==> src/rtl/axil_pkg.sv <==
// ============================================================================
// Module : axil_pkg
// Brief  : Shared AXI-Lite response codes and master-index type.
// Rev    : 1.0
// ============================================================================
`default_nettype none

package axil_pkg;

    localparam logic [1:0] RESP_OKAY   = 2'b00;
    localparam logic [1:0] RESP_EXOKAY = 2'b01;
    localparam logic [1:0] RESP_SLVERR = 2'b10;
    localparam logic [1:0] RESP_DECERR = 2'b11;

    // Interconnect-wide master count shared by the arbiter and the router.
    localparam int unsigned AXIL_NUM_MASTERS = 4;
    localparam int unsigned AXIL_MST_IDX_W   =
        (AXIL_NUM_MASTERS > 1) ? $clog2(AXIL_NUM_MASTERS) : 1;

    typedef logic [AXIL_MST_IDX_W-1:0] mst_idx_t;

endpackage : axil_pkg

`default_nettype wire

==> src/rtl/owner_fifo.sv <==
// ============================================================================
// Module : owner_fifo
// Brief  : Show-ahead synchronous FIFO of master indices with occupancy count.
// Rev    : 1.0
// ============================================================================
`default_nettype none

module owner_fifo
    import axil_pkg::*;
#(
    parameter int WIDTH = 2,
    parameter int DEPTH = 4,
    localparam int CNT_W = $clog2(DEPTH + 1)
) (
    input  logic             clk,
    input  logic             rst_n,
    input  logic             push_i,
    input  logic [WIDTH-1:0] push_data_i,
    input  logic             pop_i,
    output logic [WIDTH-1:0] head_o,
    output logic             full_o,
    output logic             empty_o,
    output logic [CNT_W-1:0] count_o
);

    localparam int PTR_W = (DEPTH > 1) ? $clog2(DEPTH) : 1;
    localparam logic [PTR_W-1:0] LAST_PTR = PTR_W'(DEPTH - 1);
    localparam logic [CNT_W-1:0] FULL_CNT = CNT_W'(DEPTH);

    logic [WIDTH-1:0] mem_q [DEPTH];
    logic [PTR_W-1:0] wr_ptr_q, wr_ptr_d;
    logic [PTR_W-1:0] rd_ptr_q, rd_ptr_d;
    logic [CNT_W-1:0] count_q, count_d;

    assign empty_o = (count_q == '0);
    assign full_o  = (count_q == FULL_CNT);
    assign count_o = count_q;
    assign head_o  = mem_q[rd_ptr_q];

    always_comb begin
        wr_ptr_d = wr_ptr_q;
        rd_ptr_d = rd_ptr_q;
        count_d  = count_q;
        if (push_i) begin
            wr_ptr_d = (wr_ptr_q == LAST_PTR) ? '0 : wr_ptr_q + 1'b1;
        end
        if (pop_i) begin
            rd_ptr_d = (rd_ptr_q == LAST_PTR) ? '0 : rd_ptr_q + 1'b1;
        end
        case ({push_i, pop_i})
            2'b10:   count_d = count_q + 1'b1;
            2'b01:   count_d = count_q - 1'b1;
            default: count_d = count_q;
        endcase
    end

    always_ff @(posedge clk) begin
        if (!rst_n) begin
            wr_ptr_q <= '0;
            rd_ptr_q <= '0;
            count_q  <= '0;
        end else begin
            wr_ptr_q <= wr_ptr_d;
            rd_ptr_q <= rd_ptr_d;
            count_q  <= count_d;
        end
    end

    // Storage needs no reset: entries are only read while count is non-zero.
    always_ff @(posedge clk) begin
        if (push_i) begin
            mem_q[wr_ptr_q] <= push_data_i;
        end
    end

endmodule : owner_fifo

`default_nettype wire

==> src/rtl/axil_resp_router.sv <==
// ============================================================================
// Module : axil_resp_router
// Brief  : Steers B/R responses back to the issuing master via an owner FIFO.
// Rev    : 1.0
// ============================================================================
`default_nettype none

module axil_resp_router
    import axil_pkg::*;
#(
    parameter int N         = 4,
    parameter int PAYLOAD_W = 34,
    parameter int DEPTH     = 4,
    localparam int ID_W     = (N > 1) ? $clog2(N) : 1,
    localparam int CNT_W    = $clog2(DEPTH + 1)
) (
    input  logic                 clk,
    input  logic                 rst_n,
    input  logic                 issue_valid,
    input  logic [N-1:0]         issue_grant,
    output logic                 issue_ready,
    input  logic                 s_valid,
    output logic                 s_ready,
    input  logic [PAYLOAD_W-1:0] s_payload,
    output logic [N-1:0]         m_valid,
    input  logic [N-1:0]         m_ready,
    output logic [PAYLOAD_W-1:0] m_payload,
    output logic [CNT_W-1:0]     outstanding,
    output logic                 orphan_err,
    output logic                 grant_err
);

    logic [ID_W-1:0] grant_idx;
    logic [ID_W-1:0] head_idx;
    logic            fifo_full;
    logic            fifo_empty;
    logic            push;
    logic            pop;
    logic            orphan_err_q, orphan_err_d;
    logic            grant_err_q,  grant_err_d;

    // Lowest set grant bit wins; scanning downward leaves it as the final write.
    always_comb begin
        grant_idx = '0;
        for (int i = N - 1; i >= 0; i--) begin
            if (issue_grant[i]) begin
                grant_idx = ID_W'(i);
            end
        end
    end

    assign issue_ready = !fifo_full;
    assign push        = issue_valid && !fifo_full && (|issue_grant);
    assign pop         = s_valid && s_ready;

    owner_fifo #(
        .WIDTH (ID_W),
        .DEPTH (DEPTH)
    ) u_owner_fifo (
        .clk         (clk),
        .rst_n       (rst_n),
        .push_i      (push),
        .push_data_i (grant_idx),
        .pop_i       (pop),
        .head_o      (head_idx),
        .full_o      (fifo_full),
        .empty_o     (fifo_empty),
        .count_o     (outstanding)
    );

    always_comb begin
        m_valid = '0;
        s_ready = 1'b0;
        if (!fifo_empty) begin
            m_valid[head_idx] = s_valid;
            s_ready           = m_ready[head_idx];
        end
    end

    assign m_payload = s_payload;

    assign orphan_err_d = orphan_err_q || (s_valid && fifo_empty);
    assign grant_err_d  = grant_err_q  || (issue_valid && !(|issue_grant));

    always_ff @(posedge clk) begin
        if (!rst_n) begin
            orphan_err_q <= 1'b0;
            grant_err_q  <= 1'b0;
        end else begin
            orphan_err_q <= orphan_err_d;
            grant_err_q  <= grant_err_d;
        end
    end

    assign orphan_err = orphan_err_q;
    assign grant_err  = grant_err_q;

endmodule : axil_resp_router

`default_nettype wire

==> config.mk <==
export PLATFORM = asap7
export DESIGN_NAME = axil_resp_router
export DESIGN_NICKNAME = d
export VERILOG_FILES = /design/src/rtl/axil_pkg.sv /design/src/rtl/owner_fifo.sv /design/src/rtl/axil_resp_router.sv
export SDC_FILE = /design/constraint.sdc
export NUM_CORES = 1
export LEC_CHECK = 0
export ABC_AREA = 1
export BUFFER_PORTS_ARGS = -buffer_cell BUFx2_ASAP7_75t_R
export CAP_MARGIN = 0
export CORE_ASPECT_RATIO = 1.25
export CORE_UTILIZATION = 50
export CORNER = BC
export DETAILED_ROUTE_END_ITERATION = 12
export PLACE_DENSITY = 0.95
export SETUP_SLACK_MARGIN = 15.0
export SYNTH_ARGS = -nofsm -noshare
export SYNTH_HDL_FRONTEND = slang
export SYNTH_SLANG_ARGS = --single-unit
==> constraint.sdc <==
# times in ps, capacitances in fF
create_clock -name clk -period 430 [get_ports clk]
set_clock_uncertainty 5 [all_clocks]
set_input_delay 86 -clock clk [delete_from_list [all_inputs] [get_ports clk]]
set_output_delay 86 -clock clk [all_outputs]
set_load 1 [all_outputs]
==> metrics.txt, run 1 <==
Detailed Place HPWL=262 µm; area leader, netlist=DFFHQNx1; Hold/Removal Path Class=reg2reg; minimum clock period=about 310 ps; Seq/Total Area, Yosys=26.1%; post-synth cell types=26; crit path max-delay cell type=DFFHQNx1; Setup crit end kind=output port; FF+latch count, synth=19; routability cong.=0.485; worst vdd ir=4.78 mV; post-CTS sizing=0; # IOs=91; Peak Freq=roughly 3200 MHz; M4 wire len=36 µm; Final Hold Vio Count=0; Slew headroom=between 70% and 80%; M3 routed WL=about 140 µm; largest net degree at the start of global routing=12; period utilization=72.9%; Die H=9.28 µm; Core Rows=26; Antenna Cells=0; Yosys top cell area share=26.1%; most frequent cell on the critical path=NOR2x2; RSZ-0062 raised after global routing=false; CP Max Fanout=9; worst-margin pin slew=95.8 ps; Post-synth ARST share=0%; Initial Utilization=52.3%; min-delay src=orphan_err; Critical Path RT=roughly 340 ps; largest family of logic cells by synthesized area=simple AND/OR/NAND/NOR gates; Setup TNS=0 ps; Syn Area/Cell=between 0.1 and 0.15 µm²; Skew-Pair Late Insertion Delay=33 ps; Setup Viol. Count Final=0; layout net count=230; Critical Path AT=around 220 ps; Power Density=12500 nW/µm²; CTS Buf Count=3; Via density=5.60; status=completed; clk buf depth=2; GR Overflow Total=0; adder-cell share of the synthesized area=0%; reg2reg setup slack=180 ps; critical path cell sequence=INVx8 -> NOR2x1 -> NOR2x2 -> NOR2x2 -> INVx4 -> OAI21x1 -> AOI22x1 -> BUFx2; post-synthesis xor/xnor area fraction=0%; Vias=between 1000 and 1500; CP delay by family, top=flip-flops; number of clock sinks=19; 1st-iter DRT viols=7; vias in the first global route=1294; Post-DRT Antenna Nets=0; post-route insts no fill=235; drt pass-1 iters=3; clock-pin transition on the worst setup and hold timing paths=around 23 ps; Pleak=0.0127 µW; GRT Total Usage=5.51%; Place WS=157 ps; Remaining DRCs=0; Port Buffer Count=22; final non-filler cell area=between 20 and 25 µm²; core box area=40.6 µm²; Worst Hold Endpoint=orphan_err; CTS tree=built; WL/cell=1.27 µm; Synth warnings=1; first-pass GRT wire length=519 µm; Cell Area, Placed=21.2 µm²; routed wire length=about 300 µm; WP buf/inv=3; Worst R2R Path Depth=11; ratio of cells with drive above 1 in the final layout=a little over a quarter; Most used DFF post-synth=DFFHQNx1; Area contributors post-synth=DFFHQNx1 (26%), BUFx2 (12%), NOR2x1 (11%), OAI21x1 (8.8%), AOI21x1 (5.5%); Max Slew Vio Count=0; R2R Path End=u_owner_fifo.count_o[0]; compound-gate portion of the synthesized area=22.4%; M2 wire length=100 µm; hold path cells=2; CP Launch Type=register; Netlist Area Pre-Place=between 20 and 25 µm²; die width=7.83 µm; critical path class=reg2out; Synth Net Count=~240; Post-Place Cells=231; H-tree levels=1; Critical Path Max Stage Delay=around 76 ps; # hold bufs at CTS=0; simple-gate portion of the synthesized area=about 30%; max cap viols=0; Root Buffer=BUFx2; Post-CTS Setup Inserts=0; Synth Instances=~200; die area=72.7 µm²; synthesis-to-layout area growth=2.13%; Final WS setup=117 ps
[how the worst max path moves through the flow]
stage / end / slack [ps] / cells past startpoint
after floorplan: m_valid[3] / 193 / 4
after global placement: s_ready / 160 / 8
after detailed placement: s_ready / 157 / 8
after CTS: s_ready / 116 / 8
after global routing: s_ready / 108 / 8
final: s_ready / 117 / 8
[cell usage in the layout, fill, tap and decap left out]
cell type	count
NOR2x1	26
INVx1	26
AO21x1	12
NAND3x1	2
OAI21x1	16
INVx8	1
OA21x2	4
NAND2x1	9
NOR2x2	6
AND3x1	12
BUFx12	1
INVx2	1
INVx4	2
AND2x4	3
AOI21x1	10
BUFx2	25
DFFHQNx1	19
AOI22x1	1
OR4x1	1
OR2x2	2
AND2x2	2
AND3x2	1
OA211x2	1
[final cells by class]
type	instances	area, µm²
fill	207	18.9
timing repair buffer	22	1.60
sequential	19	5.54
clock buffer	4	0.452
tap	52	1.52
multi-input combinational	108	11.1
inverter	30	1.52
[cells by family (layout without fill, tap and decap cells)]
logic type             count (synthesis)  in the layout
AO/OA/AOI/OAI                         44             44
AND/OR/NAND/NOR                       64             64
flip-flops                            19             19
buffers and inverters                 68             56
[worst reg2reg max path: stages (launching register included)]
cell,delay [ps]
DFFHQNx1,76
INVx8,19
NOR2x1,15
NOR2x2,11
NOR2x2,17
INVx4,11
AOI21x1,8
OAI21x1,23
NOR2x1,12
OR2x2,23
AND2x4,17
NOR2x2,6
[per-stage QoR]
stage	hold slack (ps)	power [µW]	util, %
after CTS	41.4	274	53.5
after global routing	43.0	281	53.5
after floorplan	40.5	224	-
after global placement	40.9	228	52.3
after detailed placement	40.7	230	52.3
final	41.4	272	53.5
[routing by layer]
metal | global-route usage [%] | up-vias | part of all wire (%)
M7 | 0 | - | 0
M6 | 0.857 | 0 | 0.33
M1 | - | 555 | -
M4 | 2.30 | 62 | 12
M2 | 10.6 | 635 | 33
M3 | 10.7 | 49 | 47
M5 | 2.88 | 14 | 6.0
[power by group]
part / internal, µW / total (µW) / leakage, µW / switching [µW]
Clock: 25.1 / 45.8 / 0.000359 / 20.6
Sequential: 92.3 / 113 / 0.00304 / 20.2
Combinational: 51.3 / 114 / 0.00930 / 62.4
[synthesized netlist by cell type (3+ instances only)]
library cell,instances
BUFx2,34
INVx1,26
NOR2x1,26
DFFHQNx1,19
OAI21x1,16
AND3x1,12
AO21x1,12
AOI21x1,10
NAND2x1,9
NOR2x2,6
OA21x2,4
AND2x4,3
No activity file was read; power rests on OpenSTA's default activity.
==> run 2: changes to the inputs <==
--- a/config.mk
+++ b/config.mk
@@ -9,10 +9,10 @@
 export BUFFER_PORTS_ARGS = -buffer_cell BUFx2_ASAP7_75t_R
 export CAP_MARGIN = 0
 export CORE_ASPECT_RATIO = 1.25
-export CORE_UTILIZATION = 50
+export CORE_UTILIZATION = 46
 export CORNER = BC
 export DETAILED_ROUTE_END_ITERATION = 12
-export PLACE_DENSITY = 0.95
+export PLACE_DENSITY = 0.89
 export SETUP_SLACK_MARGIN = 15.0
 export SYNTH_ARGS = -nofsm -noshare
 export SYNTH_HDL_FRONTEND = slang
==> constraint.sdc (replaced) <==
# times in ps, capacitances in fF
create_clock -name clk -period 310 [get_ports clk]
set_clock_uncertainty 5 [all_clocks]
set_input_delay 62 -clock clk [delete_from_list [all_inputs] [get_ports clk]]
set_output_delay 62 -clock clk [all_outputs]
set_load 1 [all_outputs]
==> run 2 against run 1 <==
Effect of this change:
- core utilization down 4.5 points
- register-to-register slack worse by 100 ps
- via count up 2.1%
- sequential cell count unchanged
- count of clock-buffer cells in the layout unchanged
- critical path depth unchanged
- first-iteration DRC count rose to 2.9 times the previous value
- sequential share of layout area up 0.17 points
- cell count up 0.85%
- cell area down 0.40%
- critical endpoint unchanged
- largest power group is now sequential cells
==> metrics.txt, run 2 (synthesis gave the netlist of run 1 again) <==
clk buf depth=2; Hold/Removal Path Class=in2reg; CP Max Fanout=6; synthesis-to-layout area growth=1.72%; Post-Place Cells=between 200 and 250; drt pass-1 iters=2; Post-CTS Setup Inserts=0; die width=just over 8 µm; hold path cells=3; Initial Utilization=48.1%; Post-DRT Antenna Nets=0; Worst Hold Endpoint=u_owner_fifo.count_o[2]; # IOs=91; largest net degree at the start of global routing=11; Setup TNS=0 ps; Antenna Cells=0; die area=just under 80 µm²; Sw Ratio=just under 40%; Max Slew Vio Count=0; Peak Freq=~3600 MHz; Core Rows=27; Root Buffer=BUFx2; RSZ-0062 raised after global routing=false; Detailed Place HPWL=289 µm; H-tree levels=1; 1st-iter DRT viols=20; ratio of cells with drive above 1 in the final layout=between 20 and 30%; Via density=5.67; worst vdd ir=2.66 mV; CTS tree=built; minimum clock period=277 ps; M4 wire len=28 µm; Critical Path Max Stage Delay=65 ps; reg2reg setup slack=76 ps; Remaining DRCs=0; core box area=44.1 µm²; Vias=1343; status=completed; Power Density=16600 nW/µm²; leading cell types in the layout, fill and taps excluded=INVx1 (26), NOR2x1 (26), BUFx2 (26); M2 wire length=about 100 µm; first-pass GRT wire length=554 µm; period utilization=89.2%; Critical Path AT=210 ps; routability cong.=0.492; Final Hold Vio Count=0; critical path cell sequence=INVx4 -> OAI21x1 -> NOR2x2 -> NOR2x2 -> INVx4 -> OAI21x1 -> AOI22x1 -> BUFx2; Slew headroom=~79%; Clock Power Share=12.6%; vias in the first global route=1357; CTS Buf Count=3; Skew-Pair Late Insertion Delay=33 ps; Port Buffer Count=22; max cap viols=0; post-route insts no fill=237; GRT Total Usage=5.53%; R2R Path End=u_owner_fifo.count_o[0]; critical path class=reg2out; min-delay src=rst_n; crit path max-delay cell type=DFFHQNx1; Pleak=roughly 0.013 µW; Setup Viol. Count Final=0; Worst R2R Path Depth=11; number of clock sinks=19; layout net count=230; Critical Path RT=243 ps; Internal=216 µW; Setup crit end kind=output port; M3 routed WL=161 µm; Die H=9.60 µm; CP Launch Type=register; P_sw=roughly 140 µW; routed wire length=325 µm; combinational share of power=43.8%; fillcell total=244; WL/cell=between 1 and 1.5 µm; worst-margin pin slew=68.2 ps; Flop pwr share=43.6%; GR Overflow Total=0; clock-pin transition on the worst setup and hold timing paths=23 ps
## run 2: cell types whose count changed in the layout (fill, tap and decap cells not counted)
cell,before,now
BUFx2,25,26
DFFHQNx2,0,1
DFFHQNx1,19,18
BUFx12,1,0
## run 2: how the worst max path moves through the flow
stage / from / endpoint / slack, ps / cells past startpoint
final: register / s_ready / 33 / 8
after global routing: register / s_ready / 25 / 8
after CTS: register / s_ready / 22 / 8
after detailed placement: register / u_owner_fifo.count_o[0] / 61 / 11
after global placement: register / u_owner_fifo.count_o[0] / 64 / 10
after floorplan: register / u_owner_fifo.count_o[0] / 96 / 12
## run 2: worst max-delay path: cells and delay by family (launching register included)
family | cells | cell delay (ps)
AO/OA/AOI/OAI | 3 | 39
flip-flops | 1 | 65
AND/OR/NAND/NOR | 2 | 26
buffers and inverters | 3 | 43
## run 2: power groups by stage
stage                     registers [µW]  logic, µW  clock network, µW
after floorplan                      154        157                  0
after global placement               160        157                  0
after detailed placement             160        159                  0
after CTS                            157        159               45.5
after global routing                 158        165               47.9
final                                157        157               45.2
## run 2: final cells by class
cell class | instances | area [µm²] | area share, %
sequential | 19 | 5.55 | 25.7
multi-input combinational | 108 | 11.1 | 51.2
inverter | 30 | 1.52 | 7.02
timing repair buffer | 22 | 1.60 | 7.43
tap | 54 | 1.57 | 7.29
clock buffer | 4 | 0.292 | 1.35
## run 2: layer usage
layer | up-vias | part of all wire [%] | track usage (%)
M1 | 555 | - | -
M2 | 654 | 31 | 9.08
M3 | 51 | 50 | 12.2
M4 | 69 | 8.6 | 1.69
M5 | 14 | 9.5 | 3.80
M6 | 0 | 0.31 | 0.589
M7 | - | 0 | 0
## run 2: repair_timing
item	in CTS	in global routing
endpoints found under the setup margin	0	1
hold buffers	0	0
resized for setup	0	1
## run 2: per-stage QoR
| stage | utilization [%] | total power (µW) | instance area [µm²] | hold WS (ps) | setup slack, ps |
|---|---|---|---|---|---|
| after CTS | 48.9 | 361 | 21.6 | 41.6 | 21.6 |
| after floorplan | - | 310 | 21.2 | 40.5 | 95.8 |
| after global routing | 49.0 | 371 | 21.6 | 41.9 | 24.9 |
| final | 49.0 | 359 | 21.6 | 42.0 | 33.3 |
| after detailed placement | 48.3 | 319 | 21.3 | 41.7 | 61.3 |
| after global placement | 48.3 | 317 | 21.3 | 40.6 | 63.9 |
==> run 3: changes to the inputs <==
--- a/config.mk
+++ b/config.mk
@@ -9,11 +9,13 @@
 export BUFFER_PORTS_ARGS = -buffer_cell BUFx2_ASAP7_75t_R
 export CAP_MARGIN = 0
 export CORE_ASPECT_RATIO = 1.25
-export CORE_UTILIZATION = 46
+export CORE_UTILIZATION = 44
 export CORNER = BC
 export DETAILED_ROUTE_END_ITERATION = 12
-export PLACE_DENSITY = 0.89
+export PLACE_DENSITY = 0.9
 export SETUP_SLACK_MARGIN = 15.0
 export SYNTH_ARGS = -nofsm -noshare
 export SYNTH_HDL_FRONTEND = slang
+export SYNTH_HIERARCHICAL = 1
+export SYNTH_MINIMUM_KEEP_SIZE = 0
 export SYNTH_SLANG_ARGS = --single-unit
==> run 3 against run 2 <==
Effect of this change:
- register-to-register slack worse by 28 ps
- core utilization shrank 0.63 points
- synthesized cell count is 15% lower
- via count down 19%
- largest power group unchanged
==> metrics.txt, run 3 <==
WP buf/inv=2; Setup crit end kind=output port; CTS tree=built; Post-Place Cells=approximately 200; largest net degree at the start of global routing=11; routability cong.=0.493; Post-CTS Setup Inserts=0; commonest non-fill, non-tap cell in the layout=BUFx2; worst vdd ir=about 5.8 mV; M3 routed WL=102 µm; status=completed; Detailed Place HPWL=196 µm; Core Rows=25; GR Overflow Total=0; RSZ-0062 raised after global routing=false; Post-DRT Antenna Nets=0; post-route insts no fill=205; Antenna Cells=0; Syn Area/Cell=0.107 µm²; GRT Total Usage=roughly 4.3%; routed wire length=233 µm; Sw Ratio=a little over a third; Seq/Total Area, Yosys=31.3%; synthesis-to-layout area growth=3.62%; CTS Buf Count=3; Critical Path RT=around 240 ps; Power Density=18200 nW/µm²; Final Hold Vio Count=0; crit path max-delay cell type=DFFHQNx1; first-pass GRT wire length=400 µm; die width=~7.7 µm; combinational share of power=about two fifths; CP Max Fanout=7; WL/cell=1.14 µm; post-synth cell types=21; CP Launch Type=register; Port Buffer Count=22; period utilization=90.6%; Clock Power Share=13.4%; P_sw=about 120 µW; critical path cell sequence=INVx1 -> AO21x1 -> AO21x1 -> NAND2x1 -> NOR2x1 -> OAI21x1 -> AOI21x1 -> BUFx2; Yosys top cell area share=31.3%; Synth Net Count=between 200 and 250; ratio of cells with drive above 1 in the final layout=approximately 28%; 1st-iter DRT viols=7; Internal=216 µW; Max Slew Vio Count=0; Synth Instances=~170; FF+latch count, synth=19; Peak Freq=3560 MHz; number of clock sinks=19; Most used DFF post-synth=DFFHQNx1; M2 wire length=~94 µm; drt pass-1 iters=3; Remaining DRCs=0; critical path class=reg2out; count leader, synth=BUFx2; Slew headroom=83.2%; Setup Viol. Count Final=0; clk buf depth=2; Worst Hold Slack=32.9 ps; max cap viols=0; Critical Path Max Stage Delay=49 ps; minimum clock period=about 280 ps; layout net count=202; Skew-Pair Late Insertion Delay=33 ps; worst-margin pin slew=53.6 ps; clock-pin transition on the worst setup and hold timing paths=roughly 23 ps; leading cell types in the layout, fill and taps excluded=BUFx2 (26), INVx1 (21), NOR2x1 (21); Synth warnings=33; top cells by count, synth=BUFx2 (34), INVx1 (21), NOR2x1 (21); Hold/Removal Path Class=reg2reg; Area contributors post-synth=DFFHQNx1 (31%), BUFx2 (14%), NOR2x1 (10%), AO21x1 (8.4%), AND3x1 (6.9%); H-tree levels=1; post-CTS sizing=0; Die H=9.09 µm; Initial Utilization=46.7%; Critical Path AT=about 210 ps; area leader, netlist=DFFHQNx1; vias in the first global route=1035; # hold bufs at CTS=0; Root Buffer=BUFx2; Post-synth ARST share=0%; Setup TNS=0 ps; M4 wire len=23 µm; Via density=5.30; CP delay by family, top=compound AO/OA/AOI/OAI gates; Pleak=0.0107 µW; most frequent cell on the critical path=AO21x1; # IOs=91; Vias=1086; Netlist Area Pre-Place=between 15 and 20 µm²; Flop pwr share=45.8%; die area=about 70 µm²; core box area=37.9 µm²
[run 3: cell types whose count changed in the layout (fill, tap and decap cells not counted), sizes merged, moves of 2 or more]
cell / previous run / this run
AOI21: 10 / 3
AO21: 12 / 17
NOR2: 32 / 24
OAI21: 16 / 5
AND3: 13 / 15
INV: 30 / 23
[run 3: path summary, 6_finish.rpt]
| check | from | end | slack [ps] | cells past startpoint |
|---|---|---|---|---|
| setup / recovery | register | s_ready | 29 | 8 |
| setup reg to reg | register | u_owner_fifo/count_o[2] | 48 | 13 |
| hold / removal | grant_err | grant_err | 33 | 1 |
| hold reg to reg | grant_err | grant_err | 33 | 1 |
[run 3: area by class of cell]
class / instances / area, µm²
clock buffers: 4 / 0.292
flip-flops and latches: 19 / 5.54
inverters: 23 / 1.08
well taps: 50 / 1.46
fillers: 199 / 19.6
repair buffers: 22 / 1.60
multi-input cells: 87 / 8.35
[run 3: kinds of logic (layout without fill, tap and decap cells)]
logic type	Yosys count	count (layout)	share of synthesized area [%]
simple gates	57	57	30.3
compound gates	29	29	16.0
xor+xnor	1	1	0.907
flops	19	19	31.3
buf+inv	59	49	21.4
[run 3: worst register-to-register path, delay by kind of cell, from the launching register on]
family,cells,stage delay (ps)
simple gates,7,103
flops,1,49
buf+inv,2,30
compound gates,4,69
[run 3: through the flow]
stage               power, µW  util, %  worst slack [ps]  instance area [µm²]
floorplan                 283        -              56.9                 17.7
global placement          292     47.6              48.3                 18.0
detailed placement        293     47.6              43.6                 18.0
CTS                       335     48.3              27.4                 18.3
global route              345     48.3              22.4                 18.3
finish                    333     48.3              29.1                 18.3
[run 3: power by group through the flow]
stage	registers (µW)	clock network (µW)	logic (µW)
2_1_floorplan	152	0	131
3_3_place_gp	157	0	136
3_5_place_dp	156	0	137
4_1_cts	153	45.3	137
5_1_grt	154	47.4	143
6_report	153	44.7	136
[run 3: routing by layer]
metal	global-route usage, %	up-vias	part of all wire [%]
M2	8.67	513	40
M7	0	-	0
M1	-	460	-
M5	2.11	8	5.2
M6	0.388	0	0
M4	1.91	53	9.9
M3	8.23	52	44
